[config.mk]
export PLATFORM = ihp-sg13g2
export DESIGN_NAME = serial_frame_tx
export DESIGN_NICKNAME = d
export VERILOG_FILES = /design/src/rtl/serial_frame_tx.sv
export SDC_FILE = /design/constraint.sdc
export NUM_CORES = 1
export LEC_CHECK = 0
export BUFFER_PORTS_ARGS = -buffer_cell sg13g2_buf_2
export CAP_MARGIN = 20
export CORE_MARGIN = 24
export CORE_UTILIZATION = 31
export DETAILED_ROUTE_END_ITERATION = 16
export PLACE_DENSITY_LB_ADDON = 0.1
export RECOVER_POWER = 50
export SLEW_MARGIN = 20
export SYNTH_ARGS = -nofsm -noshare
export SYNTH_HDL_FRONTEND = slang
export SYNTH_SLANG_ARGS = --single-unit
[constraint.sdc]
create_clock -name clk -period 1.4 [get_ports clk]
set_clock_uncertainty 0.15 [all_clocks]
set_input_delay 0.07 -clock clk [delete_from_list [all_inputs] [get_ports clk]]
set_output_delay 0.07 -clock clk [all_outputs]
set_load 0.005 [all_outputs]
[src/rtl/serial_frame_tx.sv]
// serial_frame_tx: parallel-to-serial frame transmitter.
// Accepts a W-bit word on load/ready and sends the marker 1,1,0 followed by
// the word MSB-first on 'out'. The line idles low between frames.
//
// Optional feature macro: SERIAL_TX_PARITY_EN
//   defined   -> one extra even-parity bit after the payload; 'done' moves onto it
//   undefined -> frame is marker + payload only (W+3 bit-cycles)
//
// Ports:
//   clk    in   1  rising-edge clock
//   clr    in   1  synchronous active-high reset
//   data   in   W  payload word, sampled only when a word is accepted
//   load   in   1  word valid
//   ready  out  1  high only while idle; load && ready accepts a word
//   out    out  1  registered serial line
//   mark   out  1  high while 'out' carries the marker's 0 bit
//   busy   out  1  high while a frame is in progress
//   done   out  1  high while 'out' carries the last bit of the frame
module serial_frame_tx #(
    parameter int unsigned W = 8
) (
    input  logic         clk,
    input  logic         clr,
    input  logic [W-1:0] data,
    input  logic         load,
    output logic         ready,
    output logic         out,
    output logic         mark,
    output logic         busy,
    output logic         done
);

    localparam int unsigned    CW       = (W > 1) ? $clog2(W) : 1;
    localparam logic [CW-1:0]  LAST_BIT = CW'(W - 1);
    localparam logic [CW-1:0]  PRE_LAST = CW'(1);

`ifdef SERIAL_TX_PARITY_EN
    typedef enum logic [2:0] {S_IDLE, S_PRE, S_MARK, S_DATA, S_PAR} state_t;
`else
    typedef enum logic [1:0] {S_IDLE, S_PRE, S_MARK, S_DATA} state_t;
`endif

    state_t          state;
    state_t          state_next;
    logic [CW-1:0]   cnt;
    logic [CW-1:0]   cnt_next;
    logic [W-1:0]    sreg;
    logic [W-1:0]    sreg_next;
`ifdef SERIAL_TX_PARITY_EN
    logic            par;
    logic            par_next;
`endif

    logic            accept;
    logic            out_d;
    logic            mark_d;
    logic            busy_d;
    logic            done_d;
    logic            ready_d;

    assign accept = load & ready;

    // State, datapath and output registers; reset wins over any accept.
    always_ff @(posedge clk) begin
        if (clr) begin
            state <= S_IDLE;
            cnt   <= '0;
            sreg  <= '0;
`ifdef SERIAL_TX_PARITY_EN
            par   <= 1'b0;
`endif
            out   <= 1'b0;
            mark  <= 1'b0;
            busy  <= 1'b0;
            done  <= 1'b0;
            ready <= 1'b1;
        end else begin
            state <= state_next;
            cnt   <= cnt_next;
            sreg  <= sreg_next;
`ifdef SERIAL_TX_PARITY_EN
            par   <= par_next;
`endif
            out   <= out_d;
            mark  <= mark_d;
            busy  <= busy_d;
            done  <= done_d;
            ready <= ready_d;
        end
    end

    // Next-state and datapath update. cnt counts preamble bits in PRE and
    // payload bits in DATA, restarting at 0 on each state entry.
    always_comb begin
        state_next = state;
        cnt_next   = cnt;
        sreg_next  = sreg;
`ifdef SERIAL_TX_PARITY_EN
        par_next   = par;
`endif
        case (state)
            S_IDLE: begin
                if (accept) begin
                    state_next = S_PRE;
                    cnt_next   = '0;
                    sreg_next  = data;
`ifdef SERIAL_TX_PARITY_EN
                    par_next   = 1'b0;
`endif
                end
            end
            S_PRE: begin
                if (cnt == PRE_LAST) begin
                    state_next = S_MARK;
                    cnt_next   = '0;
                end else begin
                    cnt_next   = cnt + CW'(1);
                end
            end
            S_MARK: begin
                state_next = S_DATA;
                cnt_next   = '0;
            end
            S_DATA: begin
                // The bit on the line this cycle is sreg[W-1]; fold it into parity.
                sreg_next = {sreg[W-2:0], 1'b0};
`ifdef SERIAL_TX_PARITY_EN
                par_next  = par ^ sreg[W-1];
`endif
                if (cnt == LAST_BIT) begin
`ifdef SERIAL_TX_PARITY_EN
                    state_next = S_PAR;
`else
                    state_next = S_IDLE;
`endif
                    cnt_next   = '0;
                end else begin
                    cnt_next   = cnt + CW'(1);
                end
            end
`ifdef SERIAL_TX_PARITY_EN
            S_PAR: begin
                state_next = S_IDLE;
            end
`endif
            default: begin
                state_next = S_IDLE;
            end
        endcase
    end

    // Output decode from the upcoming state, so every output is a register
    // that shows the current bit-cycle's value.
    always_comb begin
        out_d   = 1'b0;
        mark_d  = 1'b0;
        done_d  = 1'b0;
        busy_d  = (state_next != S_IDLE);
        ready_d = (state_next == S_IDLE);
        case (state_next)
            S_PRE: begin
                out_d = 1'b1;
            end
            S_MARK: begin
                mark_d = 1'b1;
            end
            S_DATA: begin
                out_d = sreg_next[W-1];
`ifndef SERIAL_TX_PARITY_EN
                done_d = (cnt_next == LAST_BIT);
`endif
            end
`ifdef SERIAL_TX_PARITY_EN
            S_PAR: begin
                out_d  = par_next;
                done_d = 1'b1;
            end
`endif
            default: begin
                out_d = 1'b0;
            end
        endcase
    end

endmodule

==> impl_results.md, run 1 <==
* Worst-Skew Late Latency at 0.19 ns
* Synth Warn # at 1
* Largest area contributor in the netlist: dfrbpq_1
* Ant. Diodes at 0
* Share of layout cells above drive strength 1 at 0.122
* PD cells at 686 nW/µm²
* Row count at 18
* Sequential Power Share at 0.616
* Final HPWL DP at 1.99 mm
* Tapcell Cnt at 0
* Antenna-violating nets left at 0
* Metal4 Wirelength at 19 µm
* Maximum VDD drop at 8.31 mV
* CTS root buf: buf_4
* End of the worst hold path: cnt[1]
* Hold depth at 4
* Setup Buffers After CTS at 0
* Vias in the first global route at 766
* Internal Pwr Total at 1.08 mW
* Cells after synthesis at 90
* Final Setup Violations at 0
* Drt total wl at 2.63 mm
* Setup crit end kind: flip-flop
* H-tree depth at 2
* Gate power share at 0.201
* GRT Overall Usage at 0.0288
* CTS tree: built
* Total chip power at 1.39 mW
* Critical path required time at 1.31 ns
* Final Max Slew Viols at 0
* FILL cells at 318
* CTS clk-pin slew, worst paths at 0.04 ns
* Die span in x at 119 µm
* Arrival time at the worst endpoint at 1.07 ns
* Top cells by area, synth: dfrbpq_1 56%, a21oi_1 6.9%, nand2_1 6.0%
* Routed via count at 718
* Ports at 16
* Die extent in y at about 120 µm
* Antenna violations before repair at 0
* Worst reg2reg path endpoint: sreg[3]
* Metal2 GRT Util at 0.0590
* Worst Min Path Start: load
* Mean Syn Cell Area at 17.5 µm²
* Routed length per instance at 18.9 µm
* Max Root-Sink Buffers at 2
* R2R Setup Slk at 0.24 ns
* TritonCTS Buffers at 5
* Dpl ws at 0.238 ns
* Most used DFF post-synth: dfrbpq_1
* Top-area cell type share of the netlist area at 0.559
* Vias per cell at around 5.2
* Final net count at 150
* Core area at 4830 µm²
* Tcrit/Tclk final at 0.831
* Total congestion overflow at 0
* Cell variety after synth at 22
* Seq/Total Area, Yosys at 0.559
* List of most frequent post-synthesis cells: 18 x dfrbpq_1, 13 x nand2_1, 12 x a21oi_1, 7 x a22oi_1, 5 x o21ai_1
* F_max at roughly 0.86 GHz
* GRT Metal3 Usage at 0.0559
* Status: finished clean
* Busiest grt layer: Metal2
* Final min period at 1.16 ns
* Die area at 14200 µm²
* Worst setup margin at 0.237 ns
* Max-fanout violation count at 0
* Area grow syn2layout at 28.9%
* Initial Utilization at 0.326
* Setup TNS at 0 ns
* Finished Layout Cells at 139
* Top-count cell post-synth: dfrbpq_1
* P_sw at slightly above 0.3 mW
* Yosys reg bits at 18
* CP Launch Type: flip-flop
* Max-slew headroom at 0.929
* Leak Pwr at 181 nW
* Clock power share at 0.183
* Slew @ Worst Pin at 0.177 ns
* Count of clock tree sinks at 18
* Reg2Reg Depth at 5
* Switching Share at 0.221
* # DRC at 0
* Max_cap viols at 0
* Metal3 WL at between 1 and 1.5 mm
* 1st-iter DRT viols at 23
* Reg-to-reg startpoint: state[1]
* First-pass GRT wire length at 4.37 mm
* Placed Cells incl. Taps at between 100 and 150
* Largest net degree at the start of global routing at 9
* Gp weighted congestion at 0.487
* Mapped cell area at 1580 µm²
* DRT Metal2 WL at 1.23 mm
* Hold Crit Class: input port to flip-flop
* Critical path fanouts, max at 8
* Endpoints failing hold at 0
* Pre-antenna DRT Iters at 2
* Metal4 Usage GRT at 0
* Worst Setup Path Type: flip-flop to flip-flop
* PortBufs at 15
* RSZ-0062 raised after global routing: no
* Final Core Density at 0.420
state kept, by name (all words and copies together), names as in the netlist:
| register | flops |
|---|---|
| out | 1 |
| sreg | 8 |
| ready | 1 |
| done | 1 |
| cnt | 3 |
| mark | 1 |
| state | 2 |
| busy | 1 |
worst max path at each step:
stage                   from       to  slack, ns  depth (start not counted)
floorplan           state[0]      out       0.36                          5
global placement    state[1]  sreg[6]       0.26                          5
detailed placement  state[1]  sreg[3]       0.24                          5
CTS                 state[1]  sreg[3]       0.22                          5
global route        state[1]  sreg[3]       0.12                          5
finish              state[1]  sreg[3]       0.24                          5
worst max-delay path, cell delays in order (launching register included):
cell and delay [ns]:
dfrbpq_1 0.24, nor2_2 0.15, and2_1 0.19, buf_1 0.14
a22oi_1 0.09, a21oi_1 0.08
cell families after synthesis:
logic type	synth area share
other	0.00460
AOI/OAI and AO/OA	0.181
muxes	0.0115
DFF	0.559
and+or+nand+nor	0.205
buffers and inverters	0.0391
cell usage in the layout (no fill, tap or decap), types with 2 or more instances in the layout:
| cell type | n |
|---|---|
| buf_2 | 10 |
| nand2b_1 | 4 |
| o21ai_1 | 5 |
| a21oi_1 | 12 |
| a22oi_1 | 7 |
| tiehi | 18 |
| inv_1 | 2 |
| buf_4 | 5 |
| dfrbpq_1 | 18 |
| buf_1 | 10 |
| nand2_1 | 13 |
| nor2_1 | 4 |
| nand3_1 | 4 |
| and2_1 | 4 |
| a21o_1 | 2 |
| dlygate4sd3_1 | 9 |
| nor2b_1 | 4 |
cell type report:
class / instances / area (µm²) / share of cell area
multi-input combinational: 67 / 626 / 0.308
sequential: 18 / 882 / 0.434
timing repair buffer: 29 / 310 / 0.153
clock inverter: 2 / 10.9 / 0.00536
tie: 18 / 131 / 0.0643
clock buffer: 5 / 72.6 / 0.0357
through the flow:
stage,instance area [µm²],hold slack (ns)
global placement,1810,0.0910
floorplan,1700,0.0256
detailed placement,1810,0.0944
finish,2030,0.0196
global route,2030,0.0351
CTS,2040,0.0179
power groups by stage:
stage	clock (mW)	combinational (mW)	sequential, mW
after floorplan	0	0.211	0.865
after global placement	0	0.273	0.868
after detailed placement	0	0.271	0.868
after CTS	0.266	0.289	0.860
after global routing	0.288	0.320	0.868
final	0.255	0.280	0.859
metal layers:
metal | part of all wire | vias up
Metal1 | - | 410
Metal2 | 0.47 | 306
Metal3 | 0.52 | 2
Metal4 | 0.0072 | 0
Metal5 | 0 | -
repair_timing:
action                                 CTS  global route
hold buffers                             9             0
gates resized for setup                  0             0
endpoints found under the hold margin   14             0
No activity file was read; power rests on OpenSTA's default activity.
==> run 2, diff against run 1 <==
Settings changed: ABC_AREA set to 1.
Clock period 1.4 ns to 0.95 ns, I/O delays scaled along.
==> run 2 against run 1 <==
Against the previous run: the run now ends with negative setup slack unresolved; via count is 9.9% higher; worst hold slack better by 0.027 ns; critical endpoint is now sreg[1]; setup slack worse by 0.28 ns; highest routed layer unchanged; sequential power is 37% higher; core utilization is 5.3 points higher; largest power group unchanged; register-to-register slack worse by 0.28 ns; fmax is 17% higher; critical path type unchanged; power is 37% higher.
==> impl_results.md, run 2 <==
* Total congestion overflow at 0 (unchanged)
* Die area at 14300 µm² (+0.62%)
* RSZ-0062 raised after global routing: yes
* Top Registers: sreg x8, cnt x3, state x2
* Metal4 Wirelength at 7 µm (-63%)
* Antenna violations before repair at 0 (unchanged)
* Dpl cell area at 1960 µm² (+8.1%)
* Biggest register: sreg
* Max_cap viols at 0 (unchanged)
* Leak Pwr at 169 nW (-6.4%)
* 1st-iter DRT viols at 20 (-13%)
* CP Launch Type: flip-flop
* Placed Cells incl. Taps at 145 (+18%)
* Core area at 4870 µm² (+0.68%)
* Tcrit/Tclk final at 1.04 (+0.213)
* Die span in x at 120 µm (+0.31%)
* Final HPWL DP at 2.19 mm (+9.8%)
* Status: finished with violations
* Hold Crit Class: input port to flip-flop
* CTS clk-pin slew, worst paths at 0.04 ns (about the same)
* Count of clock tree sinks at 18 (unchanged)
* Bufs and invs on worst path at 1 (unchanged)
* PortBufs at 15 (unchanged)
* GRT Overall Usage at 0.0316 (+0.00283)
* Worst Setup Path Type: flip-flop to flip-flop
* List of most frequent post-synthesis cells: 22 x nand2_1, 18 x dfrbpq_1, 13 x a21oi_1, 7 x nor2_1, 6 x a22oi_1
* Final Max Slew Viols at 0 (unchanged)
* Die extent in y at 120 µm (+0.31%)
* First-pass GRT wire length at 4.82 mm (+10%)
* TritonCTS Buffers at 5 (unchanged)
* Setup crit end kind: flip-flop
* Largest net degree at the start of global routing at 9 (unchanged)
* Max Root-Sink Buffers at 2 (unchanged)
* Final net count at 175 (+17%)
* Design area at 2310 µm² (+13%)
* Cell variety after synth at 20 (-9.1%)
* Reg-to-reg startpoint: state[1]
* Drt total wl at 2.97 mm (+13%)
* Routed via count at 789 (+9.9%)
* Tapcell Cnt at 0 (unchanged)
* Most used DFF post-synth: dfrbpq_1
* CTS tree: built
* Most frequent cells in the layout: 21 x buf_1, 18 x tiehi, 17 x nand2_1
* Final Setup Violations at 7 (+7)
* Max reg flops at 8 (unchanged)
* Metal3 WL at 1.19 mm (-14%)
* Top-area cell type share of the netlist area at 0.554 (-0.00575)
* Critical path fanouts, max at 7 (-1)
* CTS root buf: buf_4
* # DRC at 0 (unchanged)
* F_max at 1.01 GHz (+17%)
* Delay-heaviest family, CP: simple AND/OR/NAND/NOR gates
* Synth Warn # at 1 (unchanged)
* Slowest stage delay, CP at 0.24 ns (about the same)
* DR top layer: Metal4
* Mapped cell area at 1590 µm² (+1.0%)
* Worst-Skew Late Latency at 0.19 ns (about the same)
* Cell Chain, Critical Path: inv_4, nand2_2, nor2_2, nor2_2, nand2_1, a21oi_2
* Largest area contributor in the netlist: dfrbpq_1
* Vias in the first global route at 846 (+10%)
* CP Launch Point: state[1]
* Endpoints failing hold at 0 (unchanged)
* Failing checks: negative setup slack
* Row count at 18 (unchanged)
* Finished Layout Cells at 164 (+18%)
* PD cells at 825 nW/µm² (+20%)
* Final Core Density at 0.474 (+0.0535)
* Share of layout cells above drive strength 1 at 0.372 (+0.250)
* Antenna-violating nets left at 0 (unchanged)
* Commonest non-fill, non-tap cell in the layout: buf_1
* FILL cells at 311 (-2.2%)
* Maximum VDD drop at 6.40 mV (-23%)
* Max-fanout violation count at 0 (unchanged)
* Top cells by area, synth: dfrbpq_1 55%, nand2_1 10%, a21oi_1 7.4%
* H-tree depth at 2 (unchanged)
* Pre-antenna DRT Iters at 4 (+2)
* Ant. Diodes at 0 (unchanged)
* Mean Syn Cell Area at 16.1 µm² (-8.1%)
* Final min period at 0.992 ns (-0.171 ns)
* Routed length per instance at 18.1 µm (-4.2%)
* Cells after synthesis at 99 (+10%)
* Max-slew headroom at 0.928 (about the same)
* Vias per cell at 4.81 (-6.9%)
* Seq/Total Area, Yosys at 0.554 (-0.00575)
* Critical path required time at 0.86 ns (-0.45 ns)
* Gp weighted congestion at 0.468 (-3.9%)
* Slew @ Worst Pin at 0.180 ns (+0.00228 ns)
* Initial Utilization at 0.327 (+0.00117)
* Ports at 16 (unchanged)
* DRT Metal2 WL at 1.78 mm (+44%)
* Arrival time at the worst endpoint at 0.91 ns (-0.16 ns)
* Area grow syn2layout at 44.8%
* Top-count cell post-synth: nand2_1
* Worst Min Path Start: data[7]
* Yosys reg bits at 18 (unchanged)
* Slowest cell on crit path: dfrbpq_2
* Worst setup margin at -0.0419 ns (-0.279 ns)
* Most Frequent Cell on Critical Path: nor2_2
-- run 2: repair_timing --
item,in CTS,in global routing
setup endpoints to repair,11,14
hold buffers,8,0
setup buffers,0,4
pin swaps,1,16
resized for setup,5,24
hold endpoints to repair,14,0
-- run 2: final timing paths --
| kind | end | slack [ns] | cells past startpoint |
|---|---|---|---|
| min | sreg[7] | 0.05 | 6 |
| min reg2reg | sreg[4] | 0.15 | 2 |
| max reg2reg | sreg[1] | -0.04 | 6 |
| max | sreg[1] | -0.04 | 6 |
-- run 2: routing by layer --
metal | vias to the layer above | GRT usage
Metal2 | 337 | 0.0786
Metal5 | - | 0
Metal3 | 4 | 0.0509
Metal1 | 448 | -
Metal4 | 0 | 0
-- run 2: cell type report --
| class | count | area, µm² | share of cell area |
|---|---|---|---|
| Inverter | 9 | 70.8 | 0.0307 |
| Timing Repair Buffer | 42 | 406 | 0.176 |
| Multi-Input combinational cell | 70 | 722 | 0.313 |
| Clock inverter | 2 | 10.9 | 0.00472 |
| Tie cell | 18 | 131 | 0.0566 |
| Clock buffer | 5 | 72.6 | 0.0315 |
| Sequential cell | 18 | 893 | 0.387 |
-- run 2: logic make-up after synthesis --
kind of cell / count (synthesis) / synth area share
compound gates: 20 / 0.124
simple gates: 49 / 0.264
buf+inv: 10 / 0.0444
flops: 18 / 0.554
xor+xnor: 1 / 0.00911
other cells: 1 / 0.00456
-- run 2: power by group --
part | switching, mW | total (mW) | internal (mW)
Sequential | 0.0365 | 1.18 | 1.14
Clock | 0.178 | 0.378 | 0.200
Combinational | 0.182 | 0.348 | 0.166
Total | 0.397 | 1.90 | 1.51
-- run 2: worst min-delay path: cells and delay by family --
kind                   cells  cell delay, ns
buffers and inverters      3            0.17
AND/OR/NAND/NOR            2            0.09
AO/OA/AOI/OAI              1            0.05
-- run 2: through the flow --
step	total power, mW	TNS, ns	worst slack (ns)	hold slack [ns]
after floorplan	1.35	0	0.0562	-0.0498
after global placement	1.45	-0.0760	-0.0236	0.0819
after detailed placement	1.46	-0.0855	-0.0241	0.0939
after CTS	1.87	-0.00586	-0.00586	0.0211
after global routing	2.01	-0.708	-0.0957	0.0815
final	1.90	-0.166	-0.0419	0.0470
